==> config.mk <==
export PLATFORM = asap7
export DESIGN_NAME = multi_alarm
export DESIGN_NICKNAME = d
export VERILOG_FILES = /design/src/rtl/multi_alarm_pkg.sv /design/src/rtl/multi_alarm_channel.sv /design/src/rtl/multi_alarm.sv
export SDC_FILE = /design/constraint.sdc
export NUM_CORES = 1
export LEC_CHECK = 0
export BUFFER_PORTS_ARGS = -buffer_cell BUFx2_ASAP7_75t_R
export CAP_MARGIN = 40
export CORE_ASPECT_RATIO = 0.5
export CORE_UTILIZATION = 64
export CORNER = WC
export CTS_CLUSTER_DIAMETER = 15
export DETAILED_ROUTE_END_ITERATION = 16
export PLACE_DENSITY_LB_ADDON = 0.3
export SLEW_MARGIN = 15
export SYNTH_ARGS = -nofsm -noshare
export SYNTH_HDL_FRONTEND = slang
export SYNTH_SLANG_ARGS = --single-unit
==> constraint.sdc <==
# times in ps, capacitances in fF
create_clock -name clk -period 1121 [get_ports clk]
set_input_delay 168.15 -clock clk [delete_from_list [all_inputs] [get_ports clk]]
set_output_delay 168.15 -clock clk [all_outputs]
set_load 2 [all_outputs]
==> src/rtl/multi_alarm_pkg.sv <==
// Shared time-of-day types and the hh:mm:ss increment used by alarm editing.
// The same carry rules serve the time-set logic elsewhere in the clock.
package multi_alarm_pkg;

  localparam int TIME_W  = 18;
  localparam int FIELD_W = 6;
  localparam logic [FIELD_W-1:0] HOUR_MAX = 6'd23;
  localparam logic [FIELD_W-1:0] MIN_MAX  = 6'd59;
  localparam logic [FIELD_W-1:0] SEC_MAX  = 6'd59;

  typedef enum logic [1:0] {ST_IDLE, ST_RING, ST_SNOOZE} state_e;
  typedef enum logic [1:0] {FLD_SEC, FLD_MIN, FLD_HOUR} field_e;

  // Increment one field of {hour,min,sec}; sec carries to min, min to hour, hour wraps at 23.
  function automatic logic [TIME_W-1:0] time_inc(input field_e fld, input logic [TIME_W-1:0] t);
    logic [FIELD_W-1:0] h, m, s;
    logic carry_m, carry_h;
    h = t[17:12];
    m = t[11:6];
    s = t[5:0];
    carry_m = 1'b0;
    carry_h = 1'b0;
    if (fld == FLD_SEC) begin
      if (s >= SEC_MAX) begin
        s = '0;
        carry_m = 1'b1;
      end else begin
        s = s + 6'd1;
      end
    end
    if (fld == FLD_MIN || carry_m) begin
      if (m >= MIN_MAX) begin
        m = '0;
        carry_h = 1'b1;
      end else begin
        m = m + 6'd1;
      end
    end
    if (fld == FLD_HOUR || carry_h) begin
      if (h >= HOUR_MAX) h = '0;
      else h = h + 6'd1;
    end
    return {h, m, s};
  endfunction

endpackage

==> src/rtl/multi_alarm_channel.sv <==
// One alarm channel: stored time, match against the running clock, and the
// IDLE/RING/SNOOZE machine with ring timeout and snooze countdown.
module multi_alarm_channel
  import multi_alarm_pkg::*;
#(
  parameter int RING_SECS   = 60,
  parameter int SNOOZE_SECS = 300,
  parameter int MAX_SNOOZE  = 3
) (
  input  logic              clk,
  input  logic              rst_n,
  input  logic              sec_tick,
  input  logic [TIME_W-1:0] cur_clock,
  input  logic              en,
  input  logic              edit,
  input  field_e            field,
  input  logic              guard,
  input  logic              stop,
  input  logic              snooze,
  output state_e            state,
  output state_e            state_nxt,
  output logic [TIME_W-1:0] time_nxt
);

  localparam int RING_W = $clog2(RING_SECS + 1);
  localparam int WAIT_W = $clog2(SNOOZE_SECS + 1);
  localparam int SNZ_W  = (MAX_SNOOZE > 0) ? $clog2(MAX_SNOOZE + 1) : 1;
  localparam logic [RING_W-1:0] RING_LAST = RING_W'(RING_SECS - 1);
  localparam logic [WAIT_W-1:0] WAIT_LOAD = WAIT_W'(SNOOZE_SECS);
  localparam logic [WAIT_W-1:0] WAIT_ONE  = WAIT_W'(1);
  localparam logic [SNZ_W-1:0]  SNZ_MAX   = SNZ_W'(MAX_SNOOZE);

  logic [TIME_W-1:0] alm_time_q;
  logic [RING_W-1:0] ring_cnt, ring_cnt_nxt;
  logic [WAIT_W-1:0] wait_cnt, wait_cnt_nxt;
  logic [SNZ_W-1:0]  snz_cnt, snz_cnt_nxt;
  logic              match;

  // A channel being edited is never allowed to fire on its own half-entered time.
  assign match = sec_tick && en && !guard && (cur_clock == alm_time_q);

  always_ff @(posedge clk or negedge rst_n) begin
    if (!rst_n) begin
      alm_time_q <= '0;
      state      <= ST_IDLE;
      ring_cnt   <= '0;
      wait_cnt   <= '0;
      snz_cnt    <= '0;
    end else begin
      alm_time_q <= time_nxt;
      state      <= state_nxt;
      ring_cnt   <= ring_cnt_nxt;
      wait_cnt   <= wait_cnt_nxt;
      snz_cnt    <= snz_cnt_nxt;
    end
  end

  always_comb begin
    state_nxt    = state;
    ring_cnt_nxt = ring_cnt;
    wait_cnt_nxt = wait_cnt;
    snz_cnt_nxt  = snz_cnt;
    time_nxt     = edit ? time_inc(field, alm_time_q) : alm_time_q;
    if (!en) begin
      state_nxt = ST_IDLE;
    end else if (edit) begin
      state_nxt = ST_IDLE;
    end else begin
      case (state)
        ST_IDLE: begin
          if (match) begin
            state_nxt    = ST_RING;
            ring_cnt_nxt = '0;
            snz_cnt_nxt  = '0;
          end
        end
        ST_RING: begin
          if (stop) begin
            state_nxt = ST_IDLE;
          end else if (snooze) begin
            if (snz_cnt < SNZ_MAX) begin
              state_nxt    = ST_SNOOZE;
              wait_cnt_nxt = WAIT_LOAD;
              snz_cnt_nxt  = snz_cnt + 1'b1;
            end else begin
              state_nxt = ST_IDLE;
            end
          end else if (sec_tick) begin
            if (ring_cnt == RING_LAST) state_nxt = ST_IDLE;
            else ring_cnt_nxt = ring_cnt + 1'b1;
          end
        end
        ST_SNOOZE: begin
          if (stop) begin
            state_nxt = ST_IDLE;
          end else if (match) begin
            state_nxt    = ST_RING;
            ring_cnt_nxt = '0;
          end else if (sec_tick) begin
            if (wait_cnt <= WAIT_ONE) begin
              state_nxt    = ST_RING;
              ring_cnt_nxt = '0;
              wait_cnt_nxt = '0;
            end else begin
              wait_cnt_nxt = wait_cnt - 1'b1;
            end
          end
        end
        default: state_nxt = ST_IDLE;
      endcase
    end
  end

endmodule

==> src/rtl/multi_alarm.sv <==
// N_ALARM independent alarm channels with key editing, a display mux for the
// selected channel, and combined ring indication for the buzzer/LED driver.
module multi_alarm
  import multi_alarm_pkg::*;
#(
  parameter int N_ALARM     = 4,
  parameter int RING_SECS   = 60,
  parameter int SNOOZE_SECS = 300,
  parameter int MAX_SNOOZE  = 3,
  localparam int SELW       = (N_ALARM > 1) ? $clog2(N_ALARM) : 1
) (
  input  logic               clk,
  input  logic               rst_n,
  input  logic               sec_tick,
  input  logic [TIME_W-1:0]  cur_clock,
  input  logic               set_mode,
  input  logic [SELW-1:0]    sel,
  input  logic               hourkey,
  input  logic               minkey,
  input  logic               seckey,
  input  logic [N_ALARM-1:0] en,
  input  logic               stop,
  input  logic               snooze,
  output logic [TIME_W-1:0]  alarm_time,
  output logic [N_ALARM-1:0] ringing,
  output logic               alarming,
  output logic [SELW-1:0]    ring_ch
);

  logic              key_any;
  field_e            field;
  logic [N_ALARM-1:0] guard, edit, ring_nxt;
  state_e            ch_state [N_ALARM];
  state_e            ch_state_nxt [N_ALARM];
  logic [TIME_W-1:0] ch_time_nxt [N_ALARM];
  logic [TIME_W-1:0] alarm_time_nxt;
  logic [SELW-1:0]   ring_ch_nxt;

  // Simultaneous keys collapse to the highest-priority one.
  assign key_any = hourkey | minkey | seckey;
  assign field   = hourkey ? FLD_HOUR : (minkey ? FLD_MIN : FLD_SEC);

  for (genvar c = 0; c < N_ALARM; c++) begin : g_ch
    assign guard[c]   = set_mode && (sel == SELW'(c));
    assign edit[c]    = guard[c] && key_any;
    assign ringing[c] = (ch_state[c] == ST_RING);

    multi_alarm_channel #(
      .RING_SECS  (RING_SECS),
      .SNOOZE_SECS(SNOOZE_SECS),
      .MAX_SNOOZE (MAX_SNOOZE)
    ) u_ch (
      .clk      (clk),
      .rst_n    (rst_n),
      .sec_tick (sec_tick),
      .cur_clock(cur_clock),
      .en       (en[c]),
      .edit     (edit[c]),
      .field    (field),
      .guard    (guard[c]),
      .stop     (stop),
      .snooze   (snooze),
      .state    (ch_state[c]),
      .state_nxt(ch_state_nxt[c]),
      .time_nxt (ch_time_nxt[c])
    );
  end

  // Registered outputs are built from next-state so they line up with ringing.
  always_comb begin
    ring_nxt       = '0;
    alarm_time_nxt = '0;
    ring_ch_nxt    = '0;
    for (int c = 0; c < N_ALARM; c++) begin
      ring_nxt[c] = (ch_state_nxt[c] == ST_RING);
      if (sel == SELW'(c)) alarm_time_nxt = ch_time_nxt[c];
    end
    for (int c = N_ALARM - 1; c >= 0; c--) begin
      if (ring_nxt[c]) ring_ch_nxt = SELW'(c);
    end
  end

  always_ff @(posedge clk or negedge rst_n) begin
    if (!rst_n) begin
      alarm_time <= '0;
      alarming   <= 1'b0;
      ring_ch    <= '0;
    end else begin
      alarm_time <= alarm_time_nxt;
      alarming   <= |ring_nxt;
      ring_ch    <= ring_ch_nxt;
    end
  end

endmodule
==> results.py, run 1 <==
metrics = {
    "worst_setup_path": {
        "cp.arrival_ps": 760,
        "cp.required_ps": 1194,
        "critPathLaunchType": "input port",
        "worst-path-max-fanout": 19,
        "cp_common_cell": "BUFx2",
        "cp_slowest_cell": "BUFx2",
        "path_class": "input port to register",
        "crit_path_cell_trace": "BUFx2, BUFx2, AND2x2, AND5x2, AOI21x1, OAI21x1, AND5x1, AO211x2, AO221x2",
        "reg2reg_depth": 7,
        "slowest_delay_ps": 95,
        "critPathCaptureType": "register",
    },
    "logic_synthesis": {
        "synth_cell_type_count": 48,
        "syn_area_um2": 171,
        "async_reset_ff_frac": 1.00,
        "avgSynthCellArea_um2": 0.134,
        "ys.flop_type": "DFFASRHQNx1",
        "synth-seq-area-share": 0.374,
        "yosysWarnings": 1,
        "synth_cells": 1276,
        "synth-seq-cells": 169,
    },
    "place": {
        "gp_congestion": 0.630,
        "post-dp-hpwl_um": 2830,
        "post_dp_cell_area_um2": 180,
        "numPlacedInstances": 1512,
        "pre_cts_ws_ps": 341,
        "port-buffer-count": 57,
    },
    "status": {
        "status": "finished, final reports clean",
    },
    "floorplan": {
        "die_h_um": 13.6,
        "core_um2": 262,
        "rows": 42,
        "start_util": 0.654,
        "dieArea_um2": 341,
        "die_w_um": 25.1,
        "boundaryPins": 58,
    },
    "clock_network": {
        "worstSkewPairLatency_ps": 118,
        "cts_buffers": 17,
        "cts.sinks": 169,
        "cts.repair.resized": 0,
        "cts_root_buf": "BUFx8",
        "cts_hold_buf": 0,
        "cts-htree-levels": 4,
        "post-cts-setup-buffer-count": 0,
        "clk_path_buf_depth": 2,
        "cts_tree": "built",
        "clk_pin_slew_worst_paths_ps": 19,
    },
    "global_routing": {
        "grt_use_m3": 0.269,
        "grt_start_max_net_pins": 77,
        "grt_pass1_wl_um": 5870,
        "use_m4": 0.0454,
        "top_usage_layer": "M2",
        "grt_usage": 0.134,
        "grt-ovfl-total": 0,
        "grt_pass1_vias": 11600,
        "grt_use_m2": 0.314,
    },
    "sta": {
        "rsz0062_at_grt": "false",
        "finalHoldViolations": 0,
        "fin_worst_skew_ps": 10.4,
        "fin_crit_ps": 687,
        "finalWorstSetupSlack_ps": 434,
        "timing.final.max_slew_violations": 0,
        "setup_violations": 0,
        "finalSetupTns_ps": 0,
        "fin_crit_sh": 0.613,
        "fmax_ghz": 1.46,
        "tightest_slew_ps": 234,
        "slew_headroom": 0.267,
    },
    "job": {
        "drv_cap": 0,
    },
    "power": {
        "ir_drop_v": 0.00166,
        "p_leak_nw": 1910,
        "total_power_mw": 0.520,
        "powerDensity_nw_per_um2": 2790,
    },
    "routing": {
        "avgViaCountPerCell": 8.51,
        "wl_um": 3740,
        "wl_per_cell_um": 2.43,
        "drc": 0,
        "vias": 13100,
        "drtPass1Iterations": 4,
        "drtIter0Drc": 382,
        "detail-route-antenna-nets": 0,
    },
    "cells_and_area": {
        "instances_no_fill": 1542,
        "drive_above_1_share": 0.258,
        "antenna_cells": 0,
        "postLayoutCellArea_um2": 187,
        "final_cell_mix": "DFFASRHQNx1, TIEHIx1, INVx1",
        "fin_nets": 1480,
        "area_delta_synth_final_pct": 8.85,
    },
    "min_path": {
        "hold_path_class": "input port to async pin",
    },
}
[layer usage]
layer / up-vias / wire length (um)
M3: 1168 / 1820
M6: 0 / 2
M4: 113 / 623
M1: 4703 / -
M5: 4 / 89
M2: 7133 / 1210
M7: - / 0
[layout make-up]
class                      instances  area [um2]
clock buffer                      25        6.62
sequential                       169        64.1
timing repair buffer              61        4.58
multi-input combinational        874        94.2
tie                              169        7.39
fill                            1294        75.5
inverter                         155        6.82
clock inverter                     5       0.379
tap                               84        2.45
[Yosys cell counts, drive strengths merged, types with 14 or more instances]
library cell	count	share of area
AO21	108	0.055
AOI21	34	0.023
OAI21	50	0.034
AND5	14	0.012
OR3	62	0.032
XOR2	44	0.041
DFFASRHQN	169	0.37
NAND2	58	0.030
BUF	77	0.036
NOR2	46	0.024
AND4	43	0.026
AO32	28	0.019
OA211	37	0.025
OR4	31	0.018
XNOR2	14	0.013
AND2	57	0.029
INV	155	0.040
AND3	57	0.029
OR2	41	0.021
OA21	57	0.034
[where the power goes]
part           internal [mW]  switching, mW
combinational         0.0886         0.0804
sequential             0.152         0.0412
clock                 0.0989         0.0574
[worst paths after layout]
| kind | from | end | slack, ps |
|---|---|---|---|
| worst max-delay path | sel[1] | alarm_time[16] | 434 |
| worst min-delay path | rst_n | alarm_time[15] | 71 |
| worst max register to register | g_ch[1].u_ch.alm_time_q[2] | g_ch[1].u_ch.ring_cnt[4] | 521 |
| worst min register to register | g_ch[1].u_ch.snz_cnt[1] | g_ch[1].u_ch.snz_cnt[1] | 87 |
| max in group asynchronous | rst_n | g_ch[1].u_ch.wait_cnt[5] | 821 |
| min in group clk | g_ch[1].u_ch.snz_cnt[1] | g_ch[1].u_ch.snz_cnt[1] | 87 |
[metrics by stage]
step	hold slack, ps	util
after floorplan	80.4	-
after global placement	84.1	0.685
after detailed placement	85.6	0.685
after CTS	75.5	0.712
after global routing	73.3	0.712
final	71.2	0.712
[worst max-delay path: cells and delay by family]
| kind | cells | cell delay [ps] |
|---|---|---|
| buf+inv | 2 | 148 |
| compound gates | 4 | 213 |
| simple gates | 3 | 217 |
[state kept, by name (all words and copies together) (netlist names)]
register / cells
alarm_time: 18
alarming: 1
g_ch.u_ch.alm_time_q: 72
g_ch.u_ch.ring_cnt: 24
g_ch.u_ch.snz_cnt: 8
g_ch.u_ch.state: 8
g_ch.u_ch.wait_cnt: 36
ring_ch: 2
[kinds of logic after synthesis]
logic type	Yosys count	synth area share
DFF	169	0.374
adders and majority gates	2	0.00153
AOI/OAI and AO/OA	389	0.261
other	1	0.000255
buffers and inverters	232	0.0761
and+or+nand+nor	425	0.233
xor gates and xnor gates	58	0.0543
Power figures use the tool's default switching activity.
==> inputs of run 2 (changes only) <==
--- a/config.mk
+++ b/config.mk
@@ -8,7 +8,7 @@
 export BUFFER_PORTS_ARGS = -buffer_cell BUFx2_ASAP7_75t_R
 export CAP_MARGIN = 40
 export CORE_ASPECT_RATIO = 0.5
-export CORE_UTILIZATION = 64
+export CORE_UTILIZATION = 63
 export CORNER = WC
 export CTS_CLUSTER_DIAMETER = 15
 export DETAILED_ROUTE_END_ITERATION = 16
==> constraint.sdc (replaced) <==
# times in ps, capacitances in fF
create_clock -name clk -period 721 [get_ports clk]
set_input_delay 108.15 -clock clk [delete_from_list [all_inputs] [get_ports clk]]
set_output_delay 108.15 -clock clk [all_outputs]
set_load 2 [all_outputs]
==> results.py, run 2 (synthesized netlist as in run 1, its figures left out) <==
metrics = {
    "min_path": {
        "hold_path_class": "input port to async pin",
    },
    "global_routing": {
        "grt_usage": 0.134,
        "grt_pass1_vias": 11800,
        "grt-ovfl-total": 0,
        "grt_pass1_wl_um": 5930,
        "grt_start_max_net_pins": 87,
    },
    "job": {
        "drv_cap": 0,
    },
    "cells_and_area": {
        "fin_nets": 1487,
        "drive_above_1_share": 0.262,
        "instances_no_fill": 1551,
        "antenna_cells": 0,
        "final_cell_mix": "DFFASRHQNx1, TIEHIx1, INVx1",
        "top_register": "g_ch.u_ch.alm_time_q",
        "area_delta_synth_final_pct": 9.24,
        "multiInputGateArea_um2": 94.2,
        "fillers": 1315,
        "register_area_um2": 64.1,
        "reg_top3": "g_ch.u_ch.alm_time_q (72), g_ch.u_ch.wait_cnt (36), g_ch.u_ch.ring_cnt (24)",
        "largest_reg_flops": 72,
    },
    "clock_network": {
        "cts-htree-levels": 4,
        "cts_hold_buf": 0,
        "cts.repair.resized": 0,
        "cts_tree": "built",
        "clk_pin_slew_worst_paths_ps": 20,
        "clk_path_buf_depth": 2,
        "cts.sinks": 169,
        "post-cts-setup-buffer-count": 0,
        "worstSkewPairLatency_ps": 118,
        "cts_buffers": 17,
        "cts_root_buf": "BUFx8",
    },
    "routing": {
        "vias": 13200,
        "wl_m4_um": 624,
        "route.m3.wl_um": 1890,
        "wl_per_cell_um": 2.45,
        "wl_um": 3800,
        "detail-route-antenna-nets": 0,
        "drtPass1Iterations": 4,
        "m2_length_um": 1190,
        "drtIter0Drc": 402,
        "avgViaCountPerCell": 8.52,
        "top_layer": "M6",
        "drc": 0,
    },
    "worst_setup_path": {
        "crit_path_cell_trace": "XNOR2x2, OR4x1, OR5x1, OR2x2, AO22x1, AND2x2, AO22x1",
        "path_class": "register to register",
        "startpoint": "g_ch[2].u_ch.alm_time_q[8]",
        "cp.required_ps": 822,
        "slowest_delay_ps": 119,
        "crit_family": "simple AND/OR/NAND/NOR gates",
        "cp_common_cell": "AO22x1",
        "cp.arrival_ps": 694,
        "path_depth": 7,
        "setup.worst_path.end": "g_ch[2].u_ch.wait_cnt[7]",
        "rrSetupSlack_ps": 128,
        "path_buf_inv": 0,
        "r2r-start": "g_ch[2].u_ch.alm_time_q[8]",
        "critPathLaunchType": "register",
        "critPathCaptureType": "register",
        "reg2reg_to": "g_ch[2].u_ch.wait_cnt[7]",
        "worst-path-max-fanout": 12,
        "cp_slowest_cell": "DFFASRHQNx1",
        "reg2reg_depth": 7,
    },
    "sta": {
        "fin_crit_ps": 593,
        "finalSetupTns_ps": 0,
        "holdWs_ps": 4.25,
        "fmax_ghz": 1.69,
        "fin_worst_skew_ps": 11.4,
        "finalHoldViolations": 0,
        "setup_violations": 0,
        "tightest_slew_ps": 228,
        "fin_crit_sh": 0.822,
        "timing.final.max_slew_violations": 0,
        "slew_headroom": 0.289,
        "rsz0062_at_grt": "false",
    },
    "place": {
        "port-buffer-count": 57,
        "post-dp-hpwl_um": 2880,
        "gp_congestion": 0.615,
        "numPlacedInstances": 1519,
    },
    "floorplan": {
        "boundaryPins": 58,
        "rows": 42,
        "start_util": 0.649,
        "die_w_um": 25.3,
        "dieArea_um2": 346,
        "die_h_um": 13.7,
        "core_um2": 264,
    },
    "power": {
        "powerDensity_nw_per_um2": 4330,
        "total_power_mw": 0.810,
        "ir_drop_v": 0.00250,
        "p_leak_nw": 1920,
    },
    "status": {
        "status": "finished, final reports clean",
    },
}
==> run 2: cell count changes in the layout (fill, tap and decap cells not counted), sizes merged <==
cell / before / now
INV: 160 / 166
BUF: 86 / 89
==> run 2: report_power, final <==
group	total, mW	leakage, nW	internal [mW]	switching (mW)
logic	0.265	1360	0.138	0.126
clock network	0.245	149	0.147	0.0974
registers	0.300	412	0.236	0.0639
total	0.810	1920	0.521	0.287
==> run 2: per-layer routing <==
layer / vias to the layer above / GRT usage
M1: 4719 / -
M2: 7184 / 0.312
M3: 1211 / 0.279
M4: 100 / 0.0378
M5: 5 / 0.0263
M6: 0 / 0.000179
M7: - / 0.000340
==> run 2: through the flow <==
stage,setup slack [ps],util,instance area [um2]
after floorplan,154,-,179
after detailed placement,41.2,0.682,180
after CTS,135,0.709,187
after global placement,52.3,0.682,180
final,128,0.709,187
after global routing,115,0.709,187
==> run 2: area by class of cell <==
cell class | instances | share of cell area
Multi-Input combinational cell | 874 | 0.503
Tap cell | 84 | 0.0131
Tie cell | 169 | 0.0395
Inverter | 155 | 0.0364
Clock inverter | 11 | 0.00561
Sequential cell | 169 | 0.342
Clock buffer | 21 | 0.0324
Timing Repair Buffer | 68 | 0.0274
==> run 2: worst min-delay path by stage <==
| stage | startpoint | endpoint | slack [ps] | cells after the start |
|---|---|---|---|---|
| floorplan | rst_n | alarm_time[0] | 80 | 0 |
| global placement | g_ch[1].u_ch.wait_cnt[8] | g_ch[1].u_ch.wait_cnt[8] | 85 | 1 |
| detailed placement | g_ch[1].u_ch.wait_cnt[8] | g_ch[1].u_ch.wait_cnt[8] | 85 | 1 |
| CTS | rst_n | g_ch[1].u_ch.alm_time_q[14] | 18 | 1 |
| global route | rst_n | g_ch[1].u_ch.alm_time_q[14] | 8 | 1 |
| finish | rst_n | g_ch[1].u_ch.alm_time_q[14] | 4 | 1 |
==> inputs of run 3 (changes only) <==
--- a/config.mk
+++ b/config.mk
@@ -8,7 +8,7 @@
 export BUFFER_PORTS_ARGS = -buffer_cell BUFx2_ASAP7_75t_R
 export CAP_MARGIN = 40
 export CORE_ASPECT_RATIO = 0.5
-export CORE_UTILIZATION = 63
+export CORE_UTILIZATION = 57
 export CORNER = WC
 export CTS_CLUSTER_DIAMETER = 15
 export DETAILED_ROUTE_END_ITERATION = 16
==> constraint.sdc (replaced) <==
# times in ps, capacitances in fF
create_clock -name clk -period 510 [get_ports clk]
set_input_delay 76.5 -clock clk [delete_from_list [all_inputs] [get_ports clk]]
set_output_delay 76.5 -clock clk [all_outputs]
set_load 2 [all_outputs]
==> results.py, run 3 (synthesized netlist as in run 1, its figures left out) <==
metrics = {
    "sta": {
        "finalWorstSetupSlack_ps": -0.00766,
        "setup_violations": 1,
        "finalSetupTns_ps": -0.00766,
        "rsz0062_at_grt": "true",
        "fin_crit_sh": 1.00,
        "fin_crit_ps": 510,
        "finalHoldViolations": 0,
        "timing.final.max_slew_violations": 0,
        "fmax_ghz": 1.96,
        "fin_worst_skew_ps": 10.3,
        "tightest_slew_ps": 235,
        "slew_headroom": 0.266,
    },
    "floorplan": {
        "die_h_um": 14.3,
        "boundaryPins": 58,
        "core_um2": 297,
        "start_util": 0.577,
        "die_w_um": 26.5,
        "rows": 45,
        "dieArea_um2": 378,
    },
    "cells_and_area": {
        "reg_top3": "g_ch.u_ch.alm_time_q (72), g_ch.u_ch.wait_cnt (36), g_ch.u_ch.ring_cnt (24)",
        "fin_nets": 1694,
        "antenna_cells": 0,
        "multiInputGateArea_um2": 95.0,
        "register_area_um2": 64.1,
        "area_delta_synth_final_pct": 19.3,
        "final_cell_mix": "BUFx2, DFFASRHQNx1, TIEHIx1",
        "postLayoutCellArea_um2": 204,
        "top_register": "g_ch.u_ch.alm_time_q",
        "final_common_cell": "BUFx2",
        "drive_above_1_share": 0.360,
        "fillers": 1455,
        "largest_reg_flops": 72,
        "instances_no_fill": 1764,
    },
    "global_routing": {
        "grt_start_max_net_pins": 82,
        "grt_pass1_wl_um": 6290,
        "grt_usage": 0.129,
        "grt-ovfl-total": 0,
        "grt_pass1_vias": 12600,
    },
    "clock_network": {
        "cts_tree": "built",
        "cts_buffers": 17,
        "clk_pin_slew_worst_paths_ps": 20,
        "worstSkewPairLatency_ps": 118,
        "cts-htree-levels": 4,
        "cts_root_buf": "BUFx8",
        "clk_path_buf_depth": 2,
        "cts.sinks": 169,
    },
    "routing": {
        "route.m3.wl_um": 2050,
        "wl_um": 4050,
        "drtPass1Iterations": 4,
        "detail-route-antenna-nets": 0,
        "avgViaCountPerCell": 7.95,
        "drc": 0,
        "vias": 14000,
        "wl_m4_um": 597,
        "m2_length_um": 1310,
        "drtIter0Drc": 435,
        "wl_per_cell_um": 2.29,
    },
    "status": {
        "status": "finished with violations",
        "violations": "setup timing",
    },
    "worst_setup_path": {
        "critPathLaunchType": "register",
        "worst-path-max-fanout": 6,
        "cp.arrival_ps": 612,
        "cp.required_ps": 612,
        "r2r-start": "g_ch[2].u_ch.alm_time_q[13]",
        "rrSetupSlack_ps": -0.008,
        "path_class": "register to register",
        "critPathCaptureType": "register",
        "reg2reg_to": "g_ch[2].u_ch.ring_cnt[2]",
        "reg2reg_depth": 8,
    },
    "place": {
        "pre_cts_ws_ps": -24.9,
        "gp_congestion": 0.625,
        "numPlacedInstances": 1722,
        "post-dp-hpwl_um": 3170,
        "port-buffer-count": 57,
        "post_dp_cell_area_um2": 196,
    },
    "power": {
        "ir_drop_v": 0.00258,
        "powerDensity_nw_per_um2": 5920,
        "p_leak_nw": 2260,
    },
    "min_path": {
        "hold_path_class": "input port to async pin",
    },
    "job": {
        "drv_cap": 0,
    },
}
-- run 3: changes by cell type in the layout (fill, tap and decap cells not counted), sizes merged --
cell  delta
INV      -2
BUF    +208
AO22     +1
-- run 3: worst max-delay path, stage by stage (launching register included) --
cell and delay, ps:
DFFASRHQNx1 98, XNOR2x2 61, OR4x1 61, OR5x1 86
OR3x1 60, AO21x2 54, BUFx3 35, AOI21x1 21
OAI21x1 18
-- run 3: cell type report --
cell class,count,share of cell area
clock inverters,9,0.00350
tie cells,169,0.0362
clock buffers,23,0.0315
flip-flops and latches,169,0.313
well taps,90,0.0128
inverters,155,0.0334
repair buffers,274,0.104
multi-input cells,875,0.465
-- run 3: metrics by stage --
step	hold slack [ps]	power [mW]	utilization
after floorplan	48.3	0.743	-
after global placement	84.6	0.847	0.659
after detailed placement	86.3	0.856	0.659
after CTS	5.33	1.20	0.685
after global routing	20.3	1.24	0.688
final	20.9	1.21	0.688
-- run 3: what timing repair did --
action,CTS,global route
gates cloned,1,0
pin swaps,2,17
hold buffers,1,1
setup buffers,1,6
resized for setup,5,14
setup endpoints to repair,24,24
hold endpoints to repair,35,4
-- run 3: metal layers --
layer,up-vias,part of all wire,global-route usage
M7,-,0,0
M6,0,0,0
M5,0,0.021,0.0261
M4,98,0.15,0.0455
M3,1143,0.51,0.266
M2,7640,0.32,0.289
M1,5136,-,-
-- run 3: how the worst max path moves through the flow --
stage | startpoint | slack, ps | cells after the start | to
final | g_ch[2].u_ch.alm_time_q[13] | -0.008 | 8 | g_ch[2].u_ch.ring_cnt[2]
after CTS | g_ch[1].u_ch.alm_time_q[4] | 2 | 8 | g_ch[1].u_ch.wait_cnt[4]
after global routing | g_ch[2].u_ch.alm_time_q[13] | -8 | 7 | g_ch[2].u_ch.wait_cnt[8]
after floorplan | g_ch[1].u_ch.alm_time_q[5] | -22 | 9 | alarm_time[15]
after global placement | cur_clock[13] | -18 | 8 | g_ch[2].u_ch.wait_cnt[7]
after detailed placement | sel[1] | -25 | 9 | alarm_time[4]
-- run 3: where the power goes --
group | internal (mW) | switching [mW]
Clock | 0.216 | 0.132
Combinational | 0.243 | 0.228
Sequential | 0.333 | 0.0573
